This run uses the ASAP7 PDK with modified .lib files. The gates' delay, capacitance and power values were changed, so the results differ from those of the original ASAP7. The other PDK files (.lef, .gds, wire RC) are unchanged.

===== config.mk =====
export PLATFORM = asap7
export DESIGN_NAME = fp_normalize_pipe
export DESIGN_NICKNAME = d
export VERILOG_FILES = /design/src/rtl/fp_normalize_pipe_pkg.sv /design/src/rtl/fp_normalize_pipe_lshift.sv /design/src/rtl/fp_normalize_pipe.sv
export SDC_FILE = /design/constraint.sdc
export NUM_CORES = 1
export LEC_CHECK = 0
export ABC_AREA = 1
export BC_NLDM_LIB_FILES = /design/modified/asap7sc7p5t_AO_RVT_FF_nldm_211120.lib /design/modified/asap7sc7p5t_INVBUF_RVT_FF_nldm_220122.lib /design/modified/asap7sc7p5t_OA_RVT_FF_nldm_211120.lib /design/modified/asap7sc7p5t_SIMPLE_RVT_FF_nldm_211120.lib /design/modified/asap7sc7p5t_SEQ_RVT_FF_nldm_220123.lib
export BUFFER_PORTS_ARGS = -buffer_cell BUFx4_ASAP7_75t_R
export CORE_ASPECT_RATIO = 1.4
export CORE_UTILIZATION = 64
export CORNER = BC
export DETAILED_ROUTE_END_ITERATION = 8
export GPL_ROUTABILITY_DRIVEN = 0
export HOLD_SLACK_MARGIN = 8.0
export PLACE_DENSITY = 0.85
export RECOVER_POWER = 25
export SLEW_MARGIN = 20
export SYNTH_ARGS = -nofsm -noshare
export SYNTH_HDL_FRONTEND = slang
export SYNTH_SLANG_ARGS = --single-unit
export TNS_END_PERCENT = 10

===== constraint.sdc =====
# times in ps, capacitances in fF
create_clock -name clk -period 650 [get_ports clk]
set_clock_uncertainty 10 [all_clocks]
set_input_delay 32.5 -clock clk [delete_from_list [all_inputs] [get_ports clk]]
set_output_delay 32.5 -clock clk [all_outputs]
set_load 5 [all_outputs]

===== src/rtl/fp_normalize_pipe_pkg.sv =====
// Shared constants and result classification for the fp16 normalizer datapath.
`timescale 1ns/1ps
package fp16_pkg;

  localparam int MANT_W  = 11;
  localparam int EXP_W   = 5;
  localparam int EXP_MAX = 31;

  // Result class, encoded directly as the flag outputs {zero, uf, of}.
  typedef enum logic [2:0] {
    NORM   = 3'b000,
    ZERO   = 3'b100,
    DENORM = 3'b010,
    INF    = 3'b001
  } res_class_e;

endpackage


===== src/rtl/fp_normalize_pipe_lshift.sv =====
// Combinational log-stage left shifter: 11-bit data, 4-bit amount, zero fill.
// Amounts of 11 and above shift everything out.
`timescale 1ns/1ps
module lshift_11bit (
  input  logic [10:0] data,
  input  logic [3:0]  amt,
  output logic [10:0] result
);

  logic [10:0] st0_s;
  logic [10:0] st1_s;
  logic [10:0] st2_s;

  assign st0_s  = amt[0] ? {data[9:0],  1'b0}  : data;
  assign st1_s  = amt[1] ? {st0_s[8:0], 2'b00} : st0_s;
  assign st2_s  = amt[2] ? {st1_s[6:0], 4'h0}  : st1_s;
  assign result = amt[3] ? {st2_s[2:0], 8'h00} : st2_s;

endmodule


===== src/rtl/fp_normalize_pipe.sv =====
// Post-addition normalizer: two-stage valid/ready pipeline that renormalizes
// the raw significand sum and adjusts the biased exponent, flagging zero,
// denormal and overflow-to-infinity results.
`timescale 1ns/1ps
module fp_normalize_pipe
  import fp16_pkg::*;
(
  input  logic              clk,
  input  logic              rst_n,
  input  logic              in_valid,
  output logic              in_ready,
  input  logic [MANT_W:0]   in_sum,
  input  logic [EXP_W-1:0]  in_exp,
  output logic              out_valid,
  input  logic              out_ready,
  output logic [MANT_W-1:0] out_mant,
  output logic [EXP_W-1:0]  out_exp,
  output logic              out_zero,
  output logic              out_uf,
  output logic              out_of
);

  // Handshake / stall control
  logic              s1_adv_s;
  logic              s2_adv_s;

  // Stage 1 decode (combinational) and registers
  logic [3:0]        lz_s;
  logic [EXP_W-1:0]  e_s;
  logic              s1_valid_r;
  logic [MANT_W:0]   s1_sum_r;
  logic [EXP_W-1:0]  s1_e_r;
  logic              s1_carry_r;
  logic              s1_zero_r;
  logic [3:0]        s1_lz_r;

  // Stage 2 arithmetic (combinational) and registers
  logic [EXP_W:0]    e_ext_s;
  logic [EXP_W:0]    inc_s;
  logic [EXP_W:0]    em1_s;
  logic [EXP_W:0]    lz_ext_s;
  logic [EXP_W:0]    diff_s;
  logic              lz_fits_s;
  logic [3:0]        shamt_s;
  logic [MANT_W-1:0] shifted_s;
  logic [MANT_W-1:0] mant_s;
  logic [EXP_W-1:0]  exp_s;
  res_class_e        cls_s;
  logic              s2_valid_r;
  logic [MANT_W-1:0] s2_mant_r;
  logic [EXP_W-1:0]  s2_exp_r;
  res_class_e        s2_cls_r;

  assign s2_adv_s = !s2_valid_r || out_ready;
  assign s1_adv_s = !s1_valid_r || s2_adv_s;
  assign in_ready = s1_adv_s;

  // An exponent of 0 behaves like 1 (denormal inputs share the minimum scale).
  assign e_s = (in_exp == 5'd0) ? 5'd1 : in_exp;

  // Leading-zero count of the sum below the carry bit; the highest set bit wins.
  always_comb begin
    lz_s = 4'd0;
    for (int i = 0; i < MANT_W; i++) begin
      if (in_sum[i]) begin
        lz_s = 4'(10 - i);
      end else begin
        lz_s = lz_s;
      end
    end
  end

  // Stage 1 register: captures E, the carry/zero decode and the lz count.
  always_ff @(posedge clk or negedge rst_n) begin
    if (!rst_n) begin
      s1_valid_r <= 1'b0;
      s1_sum_r   <= 12'd0;
      s1_e_r     <= 5'd0;
      s1_carry_r <= 1'b0;
      s1_zero_r  <= 1'b0;
      s1_lz_r    <= 4'd0;
    end else if (s1_adv_s) begin
      s1_valid_r <= in_valid;
      if (in_valid) begin
        s1_sum_r   <= in_sum;
        s1_e_r     <= e_s;
        s1_carry_r <= in_sum[MANT_W];
        s1_zero_r  <= (in_sum == 12'd0);
        s1_lz_r    <= lz_s;
      end
    end
  end

  // Exponent arithmetic is one bit wider so carry and underflow never wrap.
  assign e_ext_s   = {1'b0, s1_e_r};
  assign inc_s     = e_ext_s + 6'd1;
  assign em1_s     = e_ext_s - 6'd1;
  assign lz_ext_s  = {2'b00, s1_lz_r};
  assign diff_s    = e_ext_s - lz_ext_s;
  assign lz_fits_s = (lz_ext_s <= em1_s);

  // Shift amount: full lz when the exponent can absorb it, else clamp at E-1.
  always_comb begin
    shamt_s = 4'd0;
    if (lz_fits_s) begin
      shamt_s = s1_lz_r;
    end else begin
      shamt_s = em1_s[3:0];
    end
  end

  lshift_11bit u_lshift (
    .data   (s1_sum_r[MANT_W-1:0]),
    .amt    (shamt_s),
    .result (shifted_s)
  );

  // Result selection: carry renormalize, exact zero, normal shift or denormal.
  always_comb begin
    cls_s  = NORM;
    mant_s = 11'd0;
    exp_s  = 5'd0;
    if (s1_carry_r) begin
      if (inc_s >= 6'(EXP_MAX)) begin
        cls_s = INF;
        exp_s = 5'(EXP_MAX);
      end else begin
        mant_s = s1_sum_r[MANT_W:1];
        exp_s  = inc_s[EXP_W-1:0];
      end
    end else if (s1_zero_r) begin
      cls_s = ZERO;
    end else if (lz_fits_s) begin
      mant_s = shifted_s;
      exp_s  = diff_s[EXP_W-1:0];
    end else begin
      cls_s  = DENORM;
      mant_s = shifted_s;
    end
  end

  // Stage 2 register: holds the result until downstream takes it.
  always_ff @(posedge clk or negedge rst_n) begin
    if (!rst_n) begin
      s2_valid_r <= 1'b0;
      s2_mant_r  <= 11'd0;
      s2_exp_r   <= 5'd0;
      s2_cls_r   <= NORM;
    end else if (s2_adv_s) begin
      s2_valid_r <= s1_valid_r;
      if (s1_valid_r) begin
        s2_mant_r <= mant_s;
        s2_exp_r  <= exp_s;
        s2_cls_r  <= cls_s;
      end
    end
  end

  assign out_valid = s2_valid_r;
  assign out_mant  = s2_mant_r;
  assign out_exp   = s2_exp_r;
  assign out_zero  = s2_cls_r[2];
  assign out_uf    = s2_cls_r[1];
  assign out_of    = s2_cls_r[0];

endmodule


===== asap7_excerpts/config.mk =====
# Some lines of asap7/config.mk
# The design's config.mk overrides what is set with ?=.
export DONT_USE_CELLS          = *x1p*_ASAP7* *xp*_ASAP7*
export DONT_USE_CELLS          += SDF* ICG*
export IO_PLACER_H             ?= M4
export IO_PLACER_V             ?= M5
export PLACE_DENSITY ?= 0.60
export MIN_ROUTING_LAYER       ?= M2
export MIN_CLK_ROUTING_LAYER   ?= M4
export MAX_ROUTING_LAYER       ?= M7

===== asap7_excerpts/tech.lef =====
# Some lines of asap7/lef/asap7_tech_1x_201209.lef
LAYER M1
  TYPE ROUTING ;
  DIRECTION VERTICAL ;
  PITCH 0.036 ;
  WIDTH 0.018 ;
END M1
LAYER M2
  TYPE ROUTING ;
  DIRECTION HORIZONTAL ;
  WIDTH 0.018 ;
  PITCH 0.045 0.036 ;
END M2
LAYER M3
  TYPE ROUTING ;
  DIRECTION VERTICAL ;
  PITCH 0.036 ;
  WIDTH 0.018 ;
END M3
LAYER M4
  TYPE ROUTING ;
  DIRECTION HORIZONTAL ;
  PITCH 0.048 ;
  WIDTH 0.024 ;
END M4
LAYER M5
  TYPE ROUTING ;
  DIRECTION VERTICAL ;
  PITCH 0.048 ;
  WIDTH 0.024 ;
END M5
LAYER M6
  TYPE ROUTING ;
  DIRECTION HORIZONTAL ;
  PITCH 0.064 ;
  WIDTH 0.032 ;
END M6
LAYER M7
  TYPE ROUTING ;
  DIRECTION VERTICAL ;
  PITCH 0.064 ;
  WIDTH 0.032 ;
  TYPE ROUTING ;
  DIRECTION VERTICAL ;
END M7
# Some lines of asap7/lef/asap7sc7p5t_28_R_1x_220121a.lef
SITE asap7sc7p5t
  CLASS CORE ;
  SIZE 0.054 BY 0.270 ;
END asap7sc7p5t

===== asap7_excerpts/setRC.tcl =====
# Some lines of asap7/setRC.tcl
# Resistance in kohm and capacitance in fF, per um of wire. Final timing uses extracted values instead.
set_layer_rc -layer M2 -resistance 4.62311E-02 -capacitance 1.84542E-01
set_layer_rc -layer M3 -resistance 3.63251E-02 -capacitance 1.53955E-01
set_layer_rc -layer M4 -resistance 2.03083E-02 -capacitance 1.89434E-01
set_layer_rc -layer M5 -resistance 1.93005E-02 -capacitance 1.71593E-01
set_layer_rc -layer M6 -resistance 1.18619E-02 -capacitance 1.76146E-01
set_layer_rc -layer M7 -resistance 1.25311E-02 -capacitance 1.47030E-01
set_wire_rc -signal -resistance 3.23151E-02 -capacitance 1.73323E-01
set_wire_rc -clock -resistance 5.13971E-02 -capacitance 1.44549E-01

===== asap7_excerpts/modified/cells.lib =====
/* modified .lib (not the original values) */
/* Excerpt of the modified library that the flow read. It holds, for a selection of cell families,
   the type with the most instances after synthesis of the first run. Some cells of the worst setup
   path after layout of the first run are included. Delay tables are given for some arcs of that
   path, cut to the rows and columns near its slews and loads. Further tables are examples, with
   their first few index points only. Units and nominal conditions, the same in each file, are given
   once. Other cells, attributes and tables are omitted. */
/* /design/modified/asap7sc7p5t_AO_RVT_FF_nldm_211120.lib (modified) */
library (asap7sc7p5t_AO_RVT_FF_nldm_211120) {
  delay_model : table_lookup;
  capacitive_load_unit (1,ff);
  leakage_power_unit : "1pW";
  time_unit : "1ps";
  voltage_unit : "1V";
  input_threshold_pct_fall : 50;
  input_threshold_pct_rise : 50;
  nom_voltage : 0.77;
  output_threshold_pct_fall : 50;
  output_threshold_pct_rise : 50;
  slew_lower_threshold_pct_fall : 10;
  slew_lower_threshold_pct_rise : 10;
  slew_upper_threshold_pct_fall : 90;
  slew_upper_threshold_pct_rise : 90;
  lu_table_template (delay_template_7x7_x1) {
    variable_1 : input_net_transition;
    variable_2 : total_output_net_capacitance;
  }
  power_lut_template (power_template_7x7_x1) {
    variable_1 : input_transition_time;
    variable_2 : total_output_net_capacitance;
  }
  cell (AO21x1_ASAP7_75t_R) {
    area : 0.08748;
    leakage_power () {
      value : 150.088;
    }
    pin (Y) {
      direction : output;
      function : "(A1 * A2) + (B)";
      timing () {
        related_pin : "A1";
        timing_sense : positive_unate;
        timing_type : combinational;
        cell_rise (delay_template_7x7_x1) {
          index_1 ("5, 10, 20");
          index_2 ("0.72, 1.44");
          values ( \
            "20.3041, 24.0497", \
            "21.7498, 25.5016", \
            "24.1435, 27.9639" \
          );
        }
      }
      internal_power () {
        related_pin : "B";
        when : "(!A1 * !A2)";
        rise_power (power_template_7x7_x1) {
          index_1 ("5, 10");
          index_2 ("0.72, 1.44");
          values ( \
            "0.1283, 0.134336", \
            "0.122139, 0.127106" \
          );
        }
      }
    }
    pin (A1) {
      direction : input;
      capacitance : 0.725409;
      rise_capacitance : 0.725409;
      fall_capacitance : 0.715568;
    }
    pin (A2) {
      direction : input;
      capacitance : 0.741982;
      rise_capacitance : 0.741982;
      fall_capacitance : 0.741781;
    }
    pin (B) {
      direction : input;
      capacitance : 0.742322;
      rise_capacitance : 0.733377;
      fall_capacitance : 0.742322;
    }
  }
}
/* /design/modified/asap7sc7p5t_INVBUF_RVT_FF_nldm_220122.lib (modified) */
library (asap7sc7p5t_INVBUF_RVT_FF_nldm_211120) {
  lu_table_template (delay_template_7x7_x1) {
    variable_1 : input_net_transition;
    variable_2 : total_output_net_capacitance;
  }
  cell (BUFx2_ASAP7_75t_R) {
    area : 0.0729;
    leakage_power () {
      value : 176.567;
    }
    pin (Y) {
      direction : output;
      function : "A";
      timing () {
        related_pin : "A";
        timing_sense : positive_unate;
        timing_type : combinational;
        cell_rise (delay_template_7x7_x1) {
          index_1 ("5, 10, 20");
          index_2 ("1.44, 2.88, 5.76");
          values ( \
            "20.1478, 23.7789, 30.2176", \
            "22.5688, 26.1906, 32.6332", \
            "26.8591, 30.4583, 36.8846" \
          );
        }
      }
    }
    pin (A) {
      direction : input;
      capacitance : 0.530879;
      rise_capacitance : 0.530879;
      fall_capacitance : 0.53057;
    }
  }
  cell (INVx1_ASAP7_75t_R) {
    area : 0.04374;
    leakage_power () {
      value : 66.2109;
    }
    pin (Y) {
      direction : output;
      function : "!A";
      timing () {
        related_pin : "A";
        timing_sense : negative_unate;
        timing_type : combinational;
        cell_rise (delay_template_7x7_x1) {
          index_1 ("5, 10, 20");
          index_2 ("0.72, 1.44, 2.88");
          values ( \
            "5.0451, 6.96343, 10.7198", \
            "6.48081, 8.59696, 12.3364", \
            "8.51261, 11.3235, 15.7528" \
          );
        }
      }
    }
    pin (A) {
      direction : input;
      capacitance : 0.676879;
      rise_capacitance : 0.676841;
      fall_capacitance : 0.676879;
    }
  }
}
/* /design/modified/asap7sc7p5t_OA_RVT_FF_nldm_211120.lib (modified) */
library (asap7sc7p5t_OA_RVT_FF_nldm_211120) {
  lu_table_template (delay_template_7x7_x1) {
    variable_1 : input_net_transition;
    variable_2 : total_output_net_capacitance;
  }
  cell (OAI21x1_ASAP7_75t_R) {
    area : 0.11664;
    leakage_power () {
      value : 125.457;
    }
    pin (Y) {
      direction : output;
      function : "(!A1 * !A2) + (!B)";
      timing () {
        related_pin : "A2";
        timing_sense : negative_unate;
        timing_type : combinational;
        cell_fall (delay_template_7x7_x1) {
          index_1 ("10, 20");
          index_2 ("2.88, 5.76, 11.52");
          values ( \
            "11.5487, 17.3292, 28.7951", \
            "13.3661, 19.3591, 30.8321" \
          );
        }
      }
    }
    pin (A1) {
      direction : input;
      capacitance : 1.67293;
      rise_capacitance : 1.67293;
      fall_capacitance : 1.65364;
    }
    pin (A2) {
      direction : input;
      capacitance : 1.45654;
      rise_capacitance : 1.45477;
      fall_capacitance : 1.45654;
    }
    pin (B) {
      direction : input;
      capacitance : 1.8615;
      rise_capacitance : 1.86066;
      fall_capacitance : 1.8615;
    }
  }
}
/* /design/modified/asap7sc7p5t_SIMPLE_RVT_FF_nldm_211120.lib (modified) */
library (asap7sc7p5t_SIMPLE_RVT_FF_nldm_250407) {
  lu_table_template (delay_template_7x7) {
    variable_1 : input_net_transition;
    variable_2 : total_output_net_capacitance;
  }
  power_lut_template (power_template_7x7) {
    variable_1 : input_transition_time;
    variable_2 : total_output_net_capacitance;
  }
  cell (AND2x4_ASAP7_75t_R) {
    area : 0.1458;
    pin (Y) {
      direction : output;
      function : "(A * B)";
      timing () {
        related_pin : "A";
        timing_sense : positive_unate;
        timing_type : combinational;
        cell_rise (delay_template_7x7) {
          index_1 ("20, 40");
          index_2 ("2.88, 5.76");
          values ( \
            "25.9265, 29.7976", \
            "29.6652, 33.6116" \
          );
        }
      }
    }
    pin (A) {
      direction : input;
      capacitance : 1.33138;
      rise_capacitance : 1.33138;
      fall_capacitance : 1.3047;
    }
    pin (B) {
      direction : input;
      capacitance : 1.28301;
      rise_capacitance : 1.28074;
      fall_capacitance : 1.28301;
    }
  }
  cell (AND3x1_ASAP7_75t_R) {
    area : 0.08748;
    cell_leakage_power : 88.9856;
    leakage_power () {
      value : 88.9856;
    }
    pin (Y) {
      direction : output;
      function : "(A * B * C)";
    }
    pin (A) {
      direction : input;
      capacitance : 0.77092;
      rise_capacitance : 0.769858;
      fall_capacitance : 0.77092;
    }
    pin (B) {
      direction : input;
      capacitance : 0.722687;
      rise_capacitance : 0.722687;
      fall_capacitance : 0.709506;
    }
    pin (C) {
      direction : input;
      capacitance : 0.761592;
      rise_capacitance : 0.761592;
      fall_capacitance : 0.747504;
    }
  }
  cell (FAx1_ASAP7_75t_R) {
    area : 0.20412;
    cell_leakage_power : 221.054;
    leakage_power () {
      value : 221.054;
    }
    pin (CON) {
      direction : output;
      function : "(!A * !B) + (!A * !CI) + (!B * !CI)";
      timing () {
        related_pin : "A";
        timing_sense : negative_unate;
        timing_type : combinational;
        cell_rise (delay_template_7x7) {
          index_1 ("5, 10, 20");
          index_2 ("0.72, 1.44");
          values ( \
            "17.5576, 22.2825", \
            "19.2505, 23.9913", \
            "22.3473, 27.0877" \
          );
        }
      }
    }
    pin (SN) {
      direction : output;
      function : "(A * B * !CI) + (A * !B * CI) + (!A * B * CI) + (!A * !B * !CI)";
    }
    pin (A) {
      direction : input;
      capacitance : 2.12501;
      rise_capacitance : 2.12501;
      fall_capacitance : 2.12306;
    }
    pin (B) {
      direction : input;
      capacitance : 2.33166;
      rise_capacitance : 2.32826;
      fall_capacitance : 2.33166;
    }
    pin (CI) {
      direction : input;
      capacitance : 1.71734;
      rise_capacitance : 1.715;
      fall_capacitance : 1.71734;
    }
  }
  cell (NAND2x1_ASAP7_75t_R) {
    area : 0.08748;
    cell_leakage_power : 123.409;
    leakage_power () {
      value : 123.409;
    }
    pin (Y) {
      direction : output;
      function : "(!A) + (!B)";
      timing () {
        related_pin : "A";
        timing_sense : negative_unate;
        timing_type : combinational;
        cell_rise (delay_template_7x7) {
          index_1 ("10, 20");
          index_2 ("2.88, 5.76");
          values ( \
            "17.9324, 26.9109", \
            "21.9539, 30.9487" \
          );
        }
      }
    }
    pin (A) {
      direction : input;
      capacitance : 1.1653;
      rise_capacitance : 1.1653;
      fall_capacitance : 1.12893;
    }
    pin (B) {
      direction : input;
      capacitance : 1.16699;
      rise_capacitance : 1.16526;
      fall_capacitance : 1.16699;
    }
  }
  cell (NOR2x1_ASAP7_75t_R) {
    area : 0.08748;
    cell_leakage_power : 68.3506;
    leakage_power () {
      value : 68.3506;
    }
    pin (Y) {
      direction : output;
      function : "(!A * !B)";
      internal_power () {
        related_pin : "B";
        rise_power (power_template_7x7) {
          index_1 ("5, 10, 20");
          index_2 ("0.72, 1.44, 2.88");
          values ( \
            "0.419599, 0.429296, 0.437095", \
            "0.408818, 0.41686, 0.427458", \
            "0.406913, 0.410993, 0.417752" \
          );
        }
      }
    }
    pin (A) {
      direction : input;
      capacitance : 1.11123;
      rise_capacitance : 1.07381;
      fall_capacitance : 1.11123;
    }
    pin (B) {
      direction : input;
      capacitance : 1.12627;
      rise_capacitance : 1.12627;
      fall_capacitance : 1.12427;
    }
  }
  cell (NOR3x2_ASAP7_75t_R) {
    area : 0.2916;
    pin (Y) {
      direction : output;
      function : "(!A * !B * !C)";
      timing () {
        related_pin : "A";
        timing_sense : negative_unate;
        timing_type : combinational;
        cell_fall (delay_template_7x7) {
          index_1 ("20, 40");
          index_2 ("11.52, 23.04, 46.08");
          values ( \
            "21.5088, 33.8033, 58.1281", \
            "26.9675, 39.5002, 63.9137" \
          );
        }
      }
    }
    pin (A) {
      direction : input;
      capacitance : 2.95848;
      rise_capacitance : 2.95848;
      fall_capacitance : 2.94775;
    }
    pin (B) {
      direction : input;
      capacitance : 2.89215;
      rise_capacitance : 2.79102;
      fall_capacitance : 2.89215;
    }
    pin (C) {
      direction : input;
      capacitance : 2.68452;
      rise_capacitance : 2.57542;
      fall_capacitance : 2.68452;
    }
  }
  cell (OR4x1_ASAP7_75t_R) {
    area : 0.10206;
    cell_leakage_power : 79.2165;
    leakage_power () {
      value : 79.2165;
    }
    pin (Y) {
      direction : output;
      function : "(A) + (B) + (C) + (D)";
      timing () {
        related_pin : "A";
        timing_sense : positive_unate;
        timing_type : combinational;
        cell_rise (delay_template_7x7) {
          index_1 ("5, 10");
          index_2 ("0.72, 1.44");
          values ( \
            "12.385, 14.9422", \
            "14.1546, 16.7148" \
          );
        }
      }
    }
    pin (A) {
      direction : input;
      capacitance : 0.683207;
      rise_capacitance : 0.683207;
      fall_capacitance : 0.681595;
    }
    pin (B) {
      direction : input;
      capacitance : 0.638191;
      rise_capacitance : 0.62623;
      fall_capacitance : 0.638191;
    }
    pin (C) {
      direction : input;
      capacitance : 0.636827;
      rise_capacitance : 0.623653;
      fall_capacitance : 0.636827;
    }
    pin (D) {
      direction : input;
      capacitance : 0.655661;
      rise_capacitance : 0.641337;
      fall_capacitance : 0.655661;
    }
  }
  cell (TIEHIx1_ASAP7_75t_R) {
    area : 0.04374;
    cell_leakage_power : 1.08106;
    leakage_power () {
      value : 1.08106;
    }
    pin (H) {
      direction : output;
      function : "1";
    }
  }
  cell (XOR2x2_ASAP7_75t_R) {
    area : 0.16038;
    cell_leakage_power : 309.131;
    leakage_power () {
      value : 309.131;
    }
    pin (Y) {
      direction : output;
      function : "(A * !B) + (!A * B)";
      timing () {
        related_pin : "A";
        timing_sense : non_unate;
        timing_type : combinational;
        cell_rise (delay_template_7x7) {
          index_1 ("5, 10, 20");
          index_2 ("1.44, 2.88");
          values ( \
            "22.2974, 24.7928", \
            "23.7137, 26.2132", \
            "26.177, 28.6785" \
          );
        }
      }
    }
    pin (A) {
      direction : input;
      capacitance : 1.2647;
      rise_capacitance : 1.16677;
      fall_capacitance : 1.2647;
    }
    pin (B) {
      direction : input;
      capacitance : 1.37381;
      rise_capacitance : 1.37381;
      fall_capacitance : 1.3655;
    }
  }
}
/* /design/modified/asap7sc7p5t_SEQ_RVT_FF_nldm_220123.lib (modified) */
library (asap7sc7p5t_SEQ_RVT_FF_nldm_220123) {
  lu_table_template (delay_template_7x7) {
    variable_1 : input_net_transition;
    variable_2 : total_output_net_capacitance;
  }
  power_lut_template (passive_power_template_7x1) {
    variable_1 : input_transition_time;
  }
  cell (DFFASRHQNx1_ASAP7_75t_R) {
    area : 0.37908;
    leakage_power () {
      value : 310.794;
    }
    pin (QN) {
      direction : output;
      function : "IQN";
      timing () {
        related_pin : "CLK";
        timing_sense : non_unate;
        timing_type : rising_edge;
        cell_fall (delay_template_7x7) {
          index_1 ("40, 80");
          index_2 ("5.76, 11.52, 23.04");
          values ( \
            "94.0693, 116.605, 156.825", \
            "102.055, 124.615, 164.858" \
          );
        }
      }
    }
    pin (CLK) {
      direction : input;
      capacitance : 0.669192;
      rise_capacitance : 0.669192;
      fall_capacitance : 0.668934;
      internal_power () {
        when : "(!D * !RESETN * !SETN * !QN)";
        rise_power (passive_power_template_7x1) {
          index_1 ("5, 10");
          values ( \
            "0.197355, 0.194499" \
          );
        }
      }
    }
    pin (D) {
      direction : input;
      capacitance : 0.829161;
      rise_capacitance : 0.829161;
      fall_capacitance : 0.82528;
    }
    pin (RESETN) {
      direction : input;
      capacitance : 1.06787;
      rise_capacitance : 1.06787;
      fall_capacitance : 1.0644;
    }
    pin (SETN) {
      direction : input;
      capacitance : 1.54873;
      rise_capacitance : 1.54561;
      fall_capacitance : 1.54873;
    }
    ff (IQN,IQNN) {
      clear : "!SETN";
      clocked_on : "CLK";
      next_state : "!D";
      preset : "!RESETN";
    }
  }
}

(results with the modified .lib)
After elaboration in Yosys (flattened, before gate mapping)
Cells that the tools add are included.
- add/sub/neg operators: 3
- eq/ne operators: 0
- div/mod/pow operators: 0
- reduce and logical (&&, ||, !) cells: 8
- multipliers: 0
- order comparisons: 2
- shifts and indexed selects: 0
- bitwise gates (word level): 0
- muxes and demuxes: 28
- operator list (operator ; count):
    11-bit two-way mux ; 7
    4-bit two-way mux ; 12
    5-bit two-way mux ; 5
    12-bit logical NOT ; 1
    5-bit by 1-bit adder with 6-bit output (second input constant) ; 1
    6-bit by 5-bit >= comparator with 1-bit output (second input constant) ; 1
    4-bit by 6-bit less-or-equal comparator with 1-bit output ; 1
    3-bit two-way mux ; 2
    5-bit by 1-bit subtractor with 6-bit output (second input constant) ; 1
    5-bit logical NOT ; 1
    5-bit by 4-bit subtractor with 5-bit output ; 1
    2-bit AND reduction ; 2
    1-bit logical NOT ; 2
    1-bit logical OR ; 2
    2-bit two-way mux ; 1
    1-bit two-way mux ; 1
- output and inout bits: 21
- bits in writable memories: 0
- bits in registers: 44
- bits in read-only memories: 0
- input bits: 21
- memories: 0
- latch bits: 0

Longest topological paths before layout
Gate-level depths: netlist of the first run.
- word-level depth: 11
- depth in mapped cells: 19
- mapped depth without buffers: 18

Modules after synthesis
Synthesis of the first run repeated with hierarchy kept, for this count alone.
- cell total of the unflattened synthesis: 397
- area total of the unflattened synthesis: 50.243 µm²
- modules (own cells, without submodules) (module ; area an instance (µm²) ; instances ; seq. area each (µm²) ; cells each):
    fp_normalize_pipe ; 40.080 ; 1 ; 16.300 ; 299
    lshift_11bit ; 10.162 ; 1 ; 0.000 ; 98

Worst setup path after synthesis of the first run
Ideal clock, no wire load.
- path type: reg2reg
- from: register s1_e_r[2]
- to: register s2_mant_r[10], in the netlist out_mant[10]
- library setup time: 21.6 ps
- stages on the path, launching flop included: 19
- arrival: 352.8 ps
- slack: 265.6 ps
- clock period less this slack: 384.4 ps
- path through: DFFASRHQNx1 > INVx2 > NOR2x2 > NOR2x1 > NOR2x1 > NOR2x1 > NOR2x1 > INVx2 > NOR3x2 > NAND2x1 > INVx2 > NOR2x2 > BUFx12f > NOR3x1 > NOR3x1 > NOR3x1 > NOR2x1 > NOR2x1 > NOR2x1
- longest elaborated chain between the ends: 9
- elaborated cells between the ends (all ways): 12
- those cells by class: add/sub: 2; order compare: 2; mux: 8
- ends and longest elaborated chain (what ; line ; text):
    from (decl) ; fp_normalize_pipe.sv:32 ; logic [EXP_W-1:0] s1_e_r;
    from (signal assigned) ; fp_normalize_pipe.sv:86 ; s1_e_r <= e_s;
    5-bit by 1-bit subtractor with 6-bit output ; fp_normalize_pipe.sv:97 ; assign em1_s = e_ext_s - 6'd1;
    4-bit by 6-bit less-or-equal comparator with 1-bit output ; fp_normalize_pipe.sv:100 ; assign lz_fits_s = (lz_ext_s <= em1_s);
    4-bit two-way mux ; fp_normalize_pipe.sv:105 ; if (lz_fits_s) begin
    11-bit two-way mux ; fp_normalize_pipe_lshift.sv:14 ; assign st0_s = amt[0] ? {data[9:0], 1'b0} : data;
    11-bit two-way mux ; fp_normalize_pipe_lshift.sv:15 ; assign st1_s = amt[1] ? {st0_s[8:0], 2'b00} : st0_s;
    11-bit two-way mux ; fp_normalize_pipe_lshift.sv:16 ; assign st2_s = amt[2] ? {st1_s[6:0], 4'h0} : st1_s;
    11-bit two-way mux ; fp_normalize_pipe_lshift.sv:17 ; assign result = amt[3] ? {st2_s[2:0], 8'h00} : st2_s;
    11-bit two-way mux ; fp_normalize_pipe.sv:131 ; end else if (s1_zero_r) begin
    11-bit two-way mux * ; fp_normalize_pipe.sv:123 ; if (s1_carry_r) begin
    to (signal assigned) ; fp_normalize_pipe.sv:152 ; s2_mant_r <= mant_s;
    to (decl) ; fp_normalize_pipe.sv:50 ; logic [MANT_W-1:0] s2_mant_r;
Every way passes the cells marked *; elsewhere a longest branch is shown, timed or not.
A chain may end at the register's enable or synchronous reset.

Worst setup path in the final report of the first run
- from: register s1_e_r[0]
- to: register s2_mant_r[9], in the netlist out_mant[9]
The elaborated chain is that of the path after synthesis.

The excerpt's cells in the synthesized netlist of the first run
- cells by type (cell ; count ; area (µm²)):
    NOR2x1 ; 81 ; 7.086
    INVx1 ; 57 ; 2.493
    DFFASRHQNx1 ; 43 ; 16.300
    AO21x1 ; 29 ; 2.537
    OAI21x1 ; 13 ; 1.516
    NAND2x1 ; 13 ; 1.137
    BUFx2 ; 12 ; 0.875
    AND3x1 ; 9 ; 0.787
    FAx1 ; 3 ; 0.612
    XOR2x2 ; 3 ; 0.481
    OR4x1 ; 3 ; 0.306
    NOR3x2 ; 2 ; 0.583
    AND2x4 ; 1 ; 0.146
    TIEHIx1 ; 1 ; 0.044
    other types (19) ; 109 ; 15.528
    all cells ; 379 ; 50.432

Slew, load and delay along the final worst setup path of the first run
Loads are pin plus wire capacitance. Wire resistance can move a delay away from a plain table lookup.
- path type: reg2reg
- launch clock arrival: 71.7 ps
- arcs (cell ; arc ; edge in and out ; wire delay to the input (ps) ; input slew (ps) ; fanout ; load capacitance (fF) ; cell delay (ps)):
    DFFASRHQNx1 ; CLK->QN ; rise->fall ; 0.0 ; 59.3 ; 8 ; 13.10 ; 125.6
    NAND2x2 ; A->Y ; fall->rise ; 0.6 ; 112.5 ; 4 ; 6.72 ; 47.8
    NOR2x2 ; B->Y ; rise->fall ; 0.3 ; 54.5 ; 5 ; 9.37 ; 25.0
    NOR2x1 ; B->Y ; fall->rise ; 0.5 ; 34.6 ; 1 ; 1.35 ; 12.4
    NOR2x1 ; B->Y ; rise->fall ; 0.1 ; 18.2 ; 2 ; 2.05 ; 11.4
    NOR2x1 ; A->Y ; fall->rise ; 0.2 ; 16.5 ; 1 ; 1.17 ; 9.4
    NOR2x1 ; B->Y ; rise->fall ; 0.1 ; 12.2 ; 2 ; 2.50 ; 11.0
    NAND2x1 ; A->Y ; fall->rise ; 0.1 ; 15.3 ; 2 ; 4.61 ; 25.4
    NOR3x2 ; A->Y ; rise->fall ; 0.2 ; 39.4 ; 10 ; 16.52 ; 30.6
    NOR2x2 ; B->Y ; fall->rise ; 3.1 ; 68.5 ; 7 ; 8.45 ; 27.4
    AND2x4 ; A->Y ; rise->rise ; 0.4 ; 38.4 ; 2 ; 3.23 ; 29.7
    OAI21x1 ; A2->Y ; rise->fall ; 0.4 ; 14.5 ; 3 ; 3.93 ; 14.4
    NOR2x1 ; B->Y ; fall->rise ; 0.3 ; 32.3 ; 1 ; 1.17 ; 11.4
    NOR2x1 ; B->Y ; rise->fall ; 0.1 ; 14.5 ; 1 ; 1.20 ; 8.4
    NOR2x1 ; A->Y ; fall->rise ; 0.1 ; 15.9 ; 1 ; 1.29 ; 9.7
    NOR2x1 ; B->Y ; rise->fall ; 0.1 ; 12.5 ; 1 ; 1.24 ; 8.1
    NOR2x1 ; B->Y ; fall->rise ; 0.1 ; 11.6 ; 1 ; 0.89 ; 7.3
- arrival: 493.3 ps
- required time: 692.2 ps
- slack: 198.9 ps

(results with the modified .lib)
==> flow_metrics.env, run 1 <==
export IMPL_num_rows=38
export IMPL_syn_area_per_cell_um2=0.133
export IMPL_final_period_minus_worst_setup_slack_ps=451
export IMPL_crit_required_ps=692
export IMPL_cts_htree_levels=2
export IMPL_port_buffers=41
export IMPL_drt_wl_total_um=875
export IMPL_area_sequential_um2=16.3
export IMPL_seq_area_frac_synth=0.323
export IMPL_power_leakage_nw=48.2
export IMPL_power_density_mw_per_mm2=5460
export IMPL_max_clock_freq_mhz=2220
export IMPL_ir_worst_vdd_mv=1.65
export IMPL_whs_ps=10.9
export IMPL_routed_len_inst_um=1.52
export IMPL_netlist_instances=379
export IMPL_num_nets_final=523
export IMPL_detail_route_vias_per_cell=6.02
export IMPL_cts_buffers_inserted=5
export IMPL_fin_crit_sh=0.694
export IMPL_number_of_sinks_driven_by_the_clock_tree=43
export IMPL_detail_route_drc_violations=0
export IMPL_detail_route_first_pass_iterations=4
export IMPL_first_global_vias=3497
export IMPL_rr_worst_depth=16
export IMPL_setup_tns_ps=0
export IMPL_post_synth_top_area_fraction=0.323
export IMPL_die_x_um=9.50
export IMPL_timing_final_setup_violations=0
export IMPL_synth_cell_area_um2=50.4
export IMPL_hpwl_after_detailed_placement_um=688
export IMPL_m3RoutedLength_um=483
export IMPL_worstMarginPinSlew_ps=262
export IMPL_clock_root_buffer="BUFx2_ASAP7_75t_R"
export IMPL_dieArea_um2=119
export IMPL_clk_transition_reported_paths_ps=60
export IMPL_synthTopCellsByArea="DFFASRHQNx1_ASAP7_75t_R, NOR3x1_ASAP7_75t_R, NOR2x1_ASAP7_75t_R"
export IMPL_class_of_the_most_critical_hold_timing_path="in -> reg"
export IMPL_whs_path_depth=4
export IMPL_synth_warn=1
export IMPL_grt_max_degree=44
export IMPL_track_usage=0.0977
export IMPL_instances_no_fill=576
export IMPL_gr_total_overflow=0
export IMPL_grt_first_pass_wirelength_um=1510
export IMPL_placed_cells=523
export IMPL_cp_arrival_ps=493
export IMPL_hold_path_startpoint="in_valid"
export IMPL_reg2reg_from="s1_e_r[0]$_DFFE_PN0P_"
export IMPL_m4_wirelength_um=57
export IMPL_drt_iter0_markers=51
export IMPL_critPathLaunch="s1_e_r[0]$_DFFE_PN0P_"
export IMPL_die_h_um=12.5
export IMPL_total_area_of_multi_input_combinational_cells_um2=29.6
export IMPL_worstSetupPathType="reg -> reg"
export IMPL_routedLengthm2_um=302
export IMPL_cts_hold_fix_buffers=45
export IMPL_finalHoldViolCount=0
export IMPL_area_delta_synth_final_pct=20.9
export IMPL_post_route_util=0.798
export IMPL_num_fill_cells=380
export IMPL_maxCapViolations=0
export IMPL_final_layout_size_suffix_gt1_frac=0.280
export IMPL_route_vias_total=3466
export IMPL_cts_tree="done"
export IMPL_yosysUniqueCellTypes=33
export IMPL_max_clock_path_buffers=2
export IMPL_status="complete, no violations"
export IMPL_postSynthRegisterBits=43
export IMPL_cp_startpoint_kind="flip-flop"
export IMPL_final_common_cell="NOR2x1_ASAP7_75t_R"
export IMPL_postCtsSetupBuffers=0
export IMPL_worst_skew_pair_latency_ps=74
export IMPL_layout_common_cells="NOR2x1_ASAP7_75t_R, INVx1_ASAP7_75t_R, BUFx2_ASAP7_75t_R"
export IMPL_ant_nets=0
export IMPL_relSlewSlack=0.181
export IMPL_n_antenna_cell=0
export IMPL_placeableCoreArea_um2=76.5
export IMPL_synth_top_area_cell="DFFASRHQNx1_ASAP7_75t_R"
export IMPL_rsz0062_at_grt="no"
export IMPL_crit_fanout=10
export IMPL_timing_final_max_slew_violations=0
export IMPL_crit_path_end_kind="flip-flop"
export IMPL_floorplan_io_pins=42
export IMPL_initial_core_util=0.660
Yosys cell counts:
cell / instances
NOR2x1_ASAP7_75t_R: 81
INVx1_ASAP7_75t_R: 57
NOR3x1_ASAP7_75t_R: 49
DFFASRHQNx1_ASAP7_75t_R: 43
AO21x1_ASAP7_75t_R: 29
NAND2x1_ASAP7_75t_R: 13
OAI21x1_ASAP7_75t_R: 13
BUFx2_ASAP7_75t_R: 12
NOR2x2_ASAP7_75t_R: 11
AND3x1_ASAP7_75t_R: 9
OA21x2_ASAP7_75t_R: 9
OA22x2_ASAP7_75t_R: 6
INVx2_ASAP7_75t_R: 5
AO221x1_ASAP7_75t_R: 4
AO32x1_ASAP7_75t_R: 4
AOI21x1_ASAP7_75t_R: 3
FAx1_ASAP7_75t_R: 3
NAND2x2_ASAP7_75t_R: 3
OR4x1_ASAP7_75t_R: 3
XOR2x2_ASAP7_75t_R: 3
AND2x2_ASAP7_75t_R: 2
AND4x1_ASAP7_75t_R: 2
BUFx12f_ASAP7_75t_R: 2
NOR3x2_ASAP7_75t_R: 2
OA31x2_ASAP7_75t_R: 2
OAI22x1_ASAP7_75t_R: 2
AND2x4_ASAP7_75t_R: 1
BUFx6f_ASAP7_75t_R: 1
INVx3_ASAP7_75t_R: 1
INVx4_ASAP7_75t_R: 1
OA211x2_ASAP7_75t_R: 1
OR3x1_ASAP7_75t_R: 1
TIEHIx1_ASAP7_75t_R: 1
cell type report:
| cell class | instances | area share |
|---|---|---|
| clock buffers | 5 | 0.00598 |
| clock inverters | 3 | 0.00359 |
| inverters | 64 | 0.0483 |
| multi-input cells | 256 | 0.485 |
| flip-flops and latches | 43 | 0.267 |
| well taps | 76 | 0.0363 |
| tie cells | 43 | 0.0308 |
| repair buffers | 86 | 0.122 |
flip-flops by register name (all words and copies together) (netlist names):
name,flops
out_exp,5
out_mant,11
out_valid,1
s1_e_r,5
s1_lz_r,4
s1_sum_r,12
s1_valid_r,1
s1_zero_r,1
s2_cls_r,3
where the power goes:
group | total (W) | switching [W] | internal, W
Clock | 0.0000489 | 0.0000406 | 0.00000833
Sequential | 0.0000812 | 0.0000180 | 0.0000633
Combinational | 0.000203 | 0.000139 | 0.0000639
worst max-delay path, cell delays in order, from the launching register on:
cell and delay (ps):
DFFASRHQNx1_ASAP7_75t_R 126, NAND2x2_ASAP7_75t_R 48, NOR2x2_ASAP7_75t_R 25, NOR2x1_ASAP7_75t_R 12, NOR2x1_ASAP7_75t_R 11, NOR2x1_ASAP7_75t_R 9
NOR2x1_ASAP7_75t_R 11, NAND2x1_ASAP7_75t_R 25, NOR3x2_ASAP7_75t_R 31, NOR2x2_ASAP7_75t_R 27, AND2x4_ASAP7_75t_R 30, OAI21x1_ASAP7_75t_R 14
NOR2x1_ASAP7_75t_R 11, NOR2x1_ASAP7_75t_R 8, NOR2x1_ASAP7_75t_R 10, NOR2x1_ASAP7_75t_R 8, NOR2x1_ASAP7_75t_R 7
logic make-up (layout without fill, tap and decap cells):
logic type	after synthesis	in the layout	synth area share
compound gates	73	73	0.160
xor+xnor	3	3	0.00954
fa+ha+maj	3	3	0.0121
buf+inv	79	158	0.0890
flops	43	43	0.323
other cells	1	43	0.000867
simple gates	177	177	0.405
per-layer routing:
layer  share of wire  global-route usage
M4             0.065              0.0274
M2              0.35               0.192
M3              0.55               0.221
M6                 0                   0
M7                 0                   0
M5             0.035              0.0321
worst paths after layout:
path / end / slack, ps
setup / recovery: out_mant[9]$_DFFE_PN0P_ / 199
hold / removal: s1_valid_r$_DFFE_PN0P_ / 11
setup reg to reg: out_mant[9]$_DFFE_PN0P_ / 199
hold reg to reg: s2_cls_r[1]$_DFFE_PN0P_ / 48
max in group asynchronous: out_mant[1]$_DFFE_PN0P_ / 518
min in group asynchronous: out_valid$_DFFE_PN0P_ / 54
metrics by stage:
stage	cell area, µm²	setup WS, ps	total power (W)
floorplan	52.3	266	0.000250
global placement	57.1	224	0.000279
detailed placement	57.1	216	0.000281
CTS	61.1	201	0.000333
global route	61.0	184	0.000347
finish	61.0	199	0.000333
(Power assumes the default switching activity.)
==> run 2: changes to the inputs <==
--- a/config.mk
+++ b/config.mk
@@ -5,16 +5,16 @@
 export SDC_FILE = /design/constraint.sdc
 export NUM_CORES = 1
 export LEC_CHECK = 0
-export ABC_AREA = 1
+export ABC_AREA = 0
 export BC_NLDM_LIB_FILES = /design/modified/asap7sc7p5t_AO_RVT_FF_nldm_211120.lib /design/modified/asap7sc7p5t_INVBUF_RVT_FF_nldm_220122.lib /design/modified/asap7sc7p5t_OA_RVT_FF_nldm_211120.lib /design/modified/asap7sc7p5t_SIMPLE_RVT_FF_nldm_211120.lib /design/modified/asap7sc7p5t_SEQ_RVT_FF_nldm_220123.lib
 export BUFFER_PORTS_ARGS = -buffer_cell BUFx4_ASAP7_75t_R
 export CORE_ASPECT_RATIO = 1.4
-export CORE_UTILIZATION = 64
+export CORE_UTILIZATION = 54
 export CORNER = BC
 export DETAILED_ROUTE_END_ITERATION = 8
 export GPL_ROUTABILITY_DRIVEN = 0
 export HOLD_SLACK_MARGIN = 8.0
-export PLACE_DENSITY = 0.85
+export PLACE_DENSITY = 0.77
 export RECOVER_POWER = 25
 export SLEW_MARGIN = 20
 export SYNTH_ARGS = -nofsm -noshare
==> constraint.sdc (replaced) <==
# times in ps, capacitances in fF
create_clock -name clk -period 403 [get_ports clk]
set_clock_uncertainty 10 [all_clocks]
set_input_delay 20.15 -clock clk [delete_from_list [all_inputs] [get_ports clk]]
set_output_delay 20.15 -clock clk [all_outputs]
set_load 5 [all_outputs]
(results with the modified .lib)
==> flow_metrics.env, run 2 <==
export IMPL_dominantRegCellSynth="DFFASRHQNx1_ASAP7_75t_R"
export IMPL_synth_cell_area_um2=46.4
export IMPL_cts_htree_levels=2
export IMPL_cts_tree="done"
export IMPL_hpwl_after_detailed_placement_um=768
export IMPL_final_setup_worst_slack_ps=-68.0
export IMPL_hold_end="s1_valid_r$_DFFE_PN0P_"
export IMPL_instances_no_fill=593
export IMPL_regToRegSetupSlack_ps=-68
export IMPL_synth_warn=1
export IMPL_class_of_the_most_critical_hold_timing_path="in -> reg"
export IMPL_grt_first_pass_wirelength_um=1650
export IMPL_cts_buffers_inserted=5
export IMPL_num_rows=40
export IMPL_highest_layer="M5"
export IMPL_syn_area_per_cell_um2=0.135
export IMPL_placeableCoreArea_um2=84.0
export IMPL_die_h_um=13.0
export IMPL_worstMarginPinSlew_ps=278
export IMPL_first_global_vias=3628
export IMPL_die_x_um=9.84
export IMPL_top_register_by_number_of_flip_flops="s1_sum_r"
export IMPL_ant_nets=0
export IMPL_fin_crit_sh=1.17
export IMPL_routedLengthm2_um=333
export IMPL_final_common_cell="BUFx3_ASAP7_75t_R"
export IMPL_worstSetupPathType="reg -> reg"
export IMPL_synth_common_cells="INVx1_ASAP7_75t_R, DFFASRHQNx1_ASAP7_75t_R, AO21x1_ASAP7_75t_R"
export IMPL_final_layout_size_suffix_gt1_frac=0.448
export IMPL_placed_cells=528
export IMPL_power_density_mw_per_mm2=8740
export IMPL_maxCapViolations=0
export IMPL_detail_route_first_pass_iterations=4
export IMPL_detail_route_drc_violations=0
export IMPL_crit_fanout=6
export IMPL_seq_area_frac_synth=0.351
export IMPL_number_of_sinks_driven_by_the_clock_tree=43
export IMPL_rr_worst_depth=12
export IMPL_gr_total_overflow=0
export IMPL_route_vias_total=3927
export IMPL_power_leakage_nw=57.4
export IMPL_grt_max_degree=44
export IMPL_num_fill_cells=435
export IMPL_yosysUniqueCellTypes=42
export IMPL_whs_path_depth=5
export IMPL_track_usage=0.0984
export IMPL_critPathMaxStageDelay_ps=72
export IMPL_violated_checks="negative setup slack"
export IMPL_num_nets_final=537
export IMPL_initial_core_util=0.553
export IMPL_ir_worst_vdd_mv=2.53
export IMPL_timing_final_max_slew_violations=0
export IMPL_rsz0062_at_grt="yes"
export IMPL_max_clock_path_buffers=2
export IMPL_dieArea_um2=128
export IMPL_flip_flop_count_of_the_largest_register_after_layout=12
export IMPL_relSlewSlack=0.131
export IMPL_cp_common_cell="BUFx3_ASAP7_75t_R"
export IMPL_drt_iter0_markers=90
export IMPL_m4_wirelength_um=83
export IMPL_synth_most_common_cell="INVx1_ASAP7_75t_R"
export IMPL_floorplan_io_pins=42
export IMPL_crit_path_end_kind="flip-flop"
export IMPL_n_antenna_cell=0
export IMPL_synth_async_reset_ratio=1.00
export IMPL_whs_ps=9.30
export IMPL_status="finished, violations left"
export IMPL_synth_top_area_cell="DFFASRHQNx1_ASAP7_75t_R"
export IMPL_final_period_minus_worst_setup_slack_ps=471
export IMPL_hold_path_startpoint="in_valid"
export IMPL_detail_route_vias_per_cell=6.62
export IMPL_cp_cell_sequence="BUFx3 -> INVx3 -> MAJx2 -> AO21x2 -> AO221x2 -> BUFx3 -> AO211x2 -> OA21x2 -> BUFx6f -> OR5x1 -> AOI21x1 -> AO222x2"
export IMPL_cp_startpoint_kind="flip-flop"
export IMPL_layout_common_cells="BUFx3_ASAP7_75t_R, BUFx2_ASAP7_75t_R, INVx1_ASAP7_75t_R, BUFx4_ASAP7_75t_R"
export IMPL_finalHoldViolCount=0
export IMPL_clk_transition_reported_paths_ps=34
export IMPL_area_delta_synth_final_pct=33.6
export IMPL_reg2reg_from="s1_e_r[1]$_DFFE_PN0P_"
export IMPL_worst_skew_pair_latency_ps=72
export IMPL_clock_root_buffer="BUFx4_ASAP7_75t_R"
export IMPL_post_synth_top_area_fraction=0.351
export IMPL_netlist_instances=343
export IMPL_postSynthRegisterBits=43
export IMPL_synthTopCellsByArea="DFFASRHQNx1_ASAP7_75t_R, AO21x1_ASAP7_75t_R, AOI211x1_ASAP7_75t_R"
export IMPL_max_clock_freq_mhz=2120
export IMPL_routed_len_inst_um=1.72
export IMPL_drt_wl_total_um=1020
export IMPL_crit_required_ps=446
export IMPL_port_buffers=41
export IMPL_m3RoutedLength_um=561
export IMPL_critical_path_slowest_cell="DFFASRHQNx1_ASAP7_75t_R"
export IMPL_reg2reg_capture_point="out_mant[8]$_DFFE_PN0P_"
export IMPL_timing_final_setup_violations=16
export IMPL_finalPower_w=0.000542
export IMPL_cp_arrival_ps=514
-- run 2: cell count changes in the layout (fill, tap and decap cells not counted), moves of 5 or more --
cell	delta
NOR3x1_ASAP7_75t_R	-47
OA22x2_ASAP7_75t_R	-6
NOR2x1_ASAP7_75t_R	-68
OR2x2_ASAP7_75t_R	+8
NOR2x2_ASAP7_75t_R	-11
OA211x2_ASAP7_75t_R	+20
BUFx3_ASAP7_75t_R	+53
BUFx4_ASAP7_75t_R	+5
INVx1_ASAP7_75t_R	-12
OR3x1_ASAP7_75t_R	+13
AOI211x1_ASAP7_75t_R	+14
NAND2x1_ASAP7_75t_R	+5
AND2x2_ASAP7_75t_R	+7
-- run 2: cells by family (layout without fill, tap and decap cells) --
logic type | after synthesis | after routing | synth area share
AOI/OAI and AO/OA | 124 | 126 | 0.333
xor gates and xnor gates | 7 | 7 | 0.0242
adders and majority gates | 4 | 4 | 0.0160
buffers and inverters | 75 | 201 | 0.0999
DFF | 43 | 43 | 0.351
other | 1 | 43 | 0.000942
and+or+nand+nor | 89 | 89 | 0.175
-- run 2: layout make-up --
cell class                 instances  area [µm²]  share of cell area
multi-input combinational        226        25.8               0.416
sequential                        43        16.3               0.263
timing repair buffer             147        12.9               0.209
tap                               80        2.33              0.0376
inverter                          47        2.10              0.0339
tie                               43        1.88              0.0303
clock buffer                       5       0.510             0.00823
clock inverter                     2       0.131             0.00212
-- run 2: report_power, final --
group          switching (W)  total [W]  internal (W)  leakage [nW]
logic               0.000197   0.000329      0.000132          48.4
clock network      0.0000622  0.0000809     0.0000187         0.938
registers          0.0000290   0.000132      0.000103          8.05
total               0.000288   0.000542      0.000254          57.4
-- run 2: worst max-delay path, delay by kind of cell, from the launching register on --
family | cells | cell delay [ps]
compound gates | 6 | 202
buf+inv | 4 | 97
flops | 1 | 72
simple gates | 1 | 44
fa+ha+maj | 1 | 24
-- run 2: metrics by stage --
step | instance area, µm² | setup slack, ps | util | TNS, ps
finish | 62.0 | -68.0 | 0.738 | -694
global route | 62.0 | -75.3 | 0.738 | -826
CTS | 61.9 | -63.5 | 0.738 | -643
detailed placement | 56.7 | -68.8 | 0.676 | -719
global placement | 56.7 | -62.1 | 0.676 | -658
floorplan | 48.5 | -55.9 | - | -550
-- run 2: worst max-delay path by stage --
stage,start,to,depth (start not counted)
after floorplan,s1_e_r[2]$_DFFE_PN0P_,out_mant[5]$_DFFE_PN0P_,12
after global placement,s1_e_r[0]$_DFFE_PN0P_,out_mant[8]$_DFFE_PN0P_,10
after detailed placement,s1_e_r[0]$_DFFE_PN0P_,out_mant[8]$_DFFE_PN0P_,10
after CTS,s1_e_r[1]$_DFFE_PN0P_,out_mant[8]$_DFFE_PN0P_,12
after global routing,s1_e_r[1]$_DFFE_PN0P_,out_mant[8]$_DFFE_PN0P_,12
final,s1_e_r[1]$_DFFE_PN0P_,out_mant[8]$_DFFE_PN0P_,12
-- run 2: timing repair --
item                                   CTS  global route
setup buffers                            7             0
pin swaps                               10             3
cloned                                   1             1
setup endpoints to repair               16            16
endpoints found under the hold margin   69             0
hold buffers                            49             0
-- run 2: metal layers --
layer / global-route usage / up-vias
M3: 0.231 / 245
M4: 0.0230 / 41
M6: 0 / 0
M1: - / 1507
M7: 0 / -
M5: 0.0358 / 0
M2: 0.187 / 2134
==> run 3: changes to the inputs <==
--- a/config.mk
+++ b/config.mk
@@ -9,12 +9,12 @@
 export BC_NLDM_LIB_FILES = /design/modified/asap7sc7p5t_AO_RVT_FF_nldm_211120.lib /design/modified/asap7sc7p5t_INVBUF_RVT_FF_nldm_220122.lib /design/modified/asap7sc7p5t_OA_RVT_FF_nldm_211120.lib /design/modified/asap7sc7p5t_SIMPLE_RVT_FF_nldm_211120.lib /design/modified/asap7sc7p5t_SEQ_RVT_FF_nldm_220123.lib
 export BUFFER_PORTS_ARGS = -buffer_cell BUFx4_ASAP7_75t_R
 export CORE_ASPECT_RATIO = 1.4
-export CORE_UTILIZATION = 54
+export CORE_UTILIZATION = 59
 export CORNER = BC
 export DETAILED_ROUTE_END_ITERATION = 8
 export GPL_ROUTABILITY_DRIVEN = 0
 export HOLD_SLACK_MARGIN = 8.0
-export PLACE_DENSITY = 0.77
+export PLACE_DENSITY = 0.8
 export RECOVER_POWER = 25
 export SLEW_MARGIN = 20
 export SYNTH_ARGS = -nofsm -noshare
==> constraint.sdc (replaced) <==
# times in ps, capacitances in fF
create_clock -name clk -period 535 [get_ports clk]
set_clock_uncertainty 10 [all_clocks]
set_input_delay 26.75 -clock clk [delete_from_list [all_inputs] [get_ports clk]]
set_output_delay 26.75 -clock clk [all_outputs]
set_load 5 [all_outputs]
(results with the modified .lib)
==> flow_metrics.env, run 3 (synthesis results as in run 2) <==
export IMPL_reg2reg_from="s1_e_r[1]$_DFFE_PN0P_"
export IMPL_crit_path_end_kind="flip-flop"
export IMPL_drt_wl_total_um=925
export IMPL_flip_flop_count_of_the_largest_register_after_layout=12
export IMPL_relSlewSlack=0.178
export IMPL_rsz0062_at_grt="no"
export IMPL_top_register_by_number_of_flip_flops="s1_sum_r"
export IMPL_initial_core_util=0.607
export IMPL_clock_root_buffer="BUFx2_ASAP7_75t_R"
export IMPL_detail_route_first_pass_iterations=4
export IMPL_worst_path_buf_inv=1
export IMPL_cts_htree_levels=2
export IMPL_final_common_cell="BUFx2_ASAP7_75t_R"
export IMPL_grt_max_degree=44
export IMPL_post_route_util=0.753
export IMPL_placeableCoreArea_um2=76.5
export IMPL_cp_cell_sequence="BUFx3 -> AND3x1 -> XNOR2x2 -> AO221x2 -> AOI21x1 -> OA21x2 -> AOI211x1 -> OA33x2 -> AO222x2"
export IMPL_rr_worst_depth=9
export IMPL_num_nets_final=492
export IMPL_cts_buffers_inserted=5
export IMPL_max_clock_path_buffers=2
export IMPL_die_x_um=9.50
export IMPL_regToRegSetupSlack_ps=10
export IMPL_grt_first_pass_wirelength_um=1530
export IMPL_ant_nets=0
export IMPL_cp_startpoint_kind="flip-flop"
export IMPL_power_density_mw_per_mm2=6740
export IMPL_worstMarginPinSlew_ps=263
export IMPL_timing_final_max_slew_violations=0
export IMPL_detail_route_vias_per_cell=6.66
export IMPL_cp_arrival_ps=585
export IMPL_routedLengthm2_um=312
export IMPL_n_antenna_cell=0
export IMPL_detail_route_drc_violations=0
export IMPL_worst_skew_pair_latency_ps=73
export IMPL_dieArea_um2=119
export IMPL_cts_tree="done"
export IMPL_area_delta_synth_final_pct=24.0
export IMPL_final_layout_size_suffix_gt1_frac=0.392
export IMPL_hold_end="s1_valid_r$_DFFE_PN0P_"
export IMPL_final_period_minus_worst_setup_slack_ps=525
export IMPL_crit_fanout=16
export IMPL_hpwl_after_detailed_placement_um=706
export IMPL_critical_path_top_delay_family="compound AO/OA/AOI/OAI gates"
export IMPL_floorplan_io_pins=42
export IMPL_critPathMaxStageDelay_ps=98
export IMPL_track_usage=0.0998
export IMPL_max_clock_freq_mhz=1910
export IMPL_hold_path_startpoint="out_ready"
export IMPL_timing_final_setup_violations=0
export IMPL_status="complete, no violations"
export IMPL_first_global_vias=3303
export IMPL_whs_path_depth=4
export IMPL_reg2reg_capture_point="out_mant[8]$_DFFE_PN0P_"
export IMPL_clk_transition_reported_paths_ps=57
export IMPL_fin_crit_sh=0.981
export IMPL_m4_wirelength_um=75
export IMPL_m3RoutedLength_um=509
export IMPL_critPathLaunch="s1_e_r[1]$_DFFE_PN0P_"
export IMPL_gr_total_overflow=0
export IMPL_worstSetupPathType="reg -> reg"
export IMPL_maxCapViolations=0
export IMPL_crit_required_ps=595
export IMPL_route_vias_total=3631
export IMPL_ir_worst_vdd_mv=1.84
export IMPL_routed_len_inst_um=1.70
export IMPL_power_leakage_nw=47.9
export IMPL_class_of_the_most_critical_hold_timing_path="in -> reg"
export IMPL_num_rows=38
export IMPL_layout_common_cells="BUFx2_ASAP7_75t_R, INVx1_ASAP7_75t_R, DFFASRHQNx1_ASAP7_75t_R, TIEHIx1_ASAP7_75t_R, BUFx4_ASAP7_75t_R"
export IMPL_critical_path_slowest_cell="DFFASRHQNx1_ASAP7_75t_R"
export IMPL_drt_iter0_markers=97
export IMPL_port_buffers=41
export IMPL_setup_tns_ps=0
export IMPL_die_h_um=12.5
export IMPL_finalHoldViolCount=0
export IMPL_number_of_sinks_driven_by_the_clock_tree=43
## run 3: changes by cell type in the layout (fill, tap and decap cells not counted), sizes merged
cell,previous run,this run
BUF,152,109
INV,49,50
OA21,13,12
OAI21,17,16
## run 3: what timing repair did
action / CTS / global route
hold buffers: 48 / 3
setup buffers: 0 / 5
endpoints found under the hold margin: 69 / 3
endpoints found under the setup margin: 0 / 5
## run 3: how the worst max path moves through the flow
stage | to | slack [ps] | depth (start not counted)
finish | out_mant[8]$_DFFE_PN0P_ | 10 | 9
detailed placement | out_mant[8]$_DFFE_PN0P_ | 22 | 8
global placement | out_mant[10]$_DFFE_PN0P_ | 29 | 9
global route | out_mant[1]$_DFFE_PN0P_ | 0.7 | 10
CTS | out_mant[10]$_DFFE_PN0P_ | 8 | 9
floorplan | out_mant[1]$_DFFE_PN0P_ | 59 | 12
## run 3: per-stage QoR
step,hold slack [ps],setup WS (ps),cell area (µm²),cells,total power (W)
6_report,12.9,10.3,57.6,545,0.000388
3_3_place_gp,37.4,29.3,52.7,481,0.000319
2_1_floorplan,-7.76,59.1,48.3,385,0.000284
3_5_place_dp,37.5,22.3,52.7,481,0.000321
5_1_grt,9.78,0.739,57.6,545,0.000403
4_1_cts,8.34,8.11,56.9,537,0.000386
## run 3: worst register-to-register path: stages, from the launching register on
cell and delay, ps:
DFFASRHQNx1_ASAP7_75t_R 98, BUFx3_ASAP7_75t_R 38, AND3x1_ASAP7_75t_R 33, XNOR2x2_ASAP7_75t_R 32, AO221x2_ASAP7_75t_R 59, AOI21x1_ASAP7_75t_R 49, OA21x2_ASAP7_75t_R 51, AOI211x1_ASAP7_75t_R 63
OA33x2_ASAP7_75t_R 40, AO222x2_ASAP7_75t_R 49
## run 3: area by class of cell
class	instances	area (µm²)
clock buffer	5	0.365
clock inverter	3	0.219
fill	416	18.9
inverter	47	2.10
multi-input combinational	224	25.4
sequential	43	16.3
tap	76	2.22
tie	43	1.88
timing repair buffer	104	9.04
## run 3: power by group
| group | switching [W] | internal [W] | total [W] |
|---|---|---|---|
| logic | 0.000139 | 0.0000874 | 0.000227 |
| clock network | 0.0000492 | 0.0000101 | 0.0000594 |
| registers | 0.0000231 | 0.0000784 | 0.000102 |
| total | 0.000212 | 0.000176 | 0.000388 |
## run 3: routing by layer
layer	vias to the layer above	track usage	part of all wire
M6	0	0	0
M1	1414	-	-
M2	1984	0.199	0.34
M4	35	0.0302	0.081
M7	-	0	0
M3	198	0.226	0.55
M5	0	0.0278	0.030
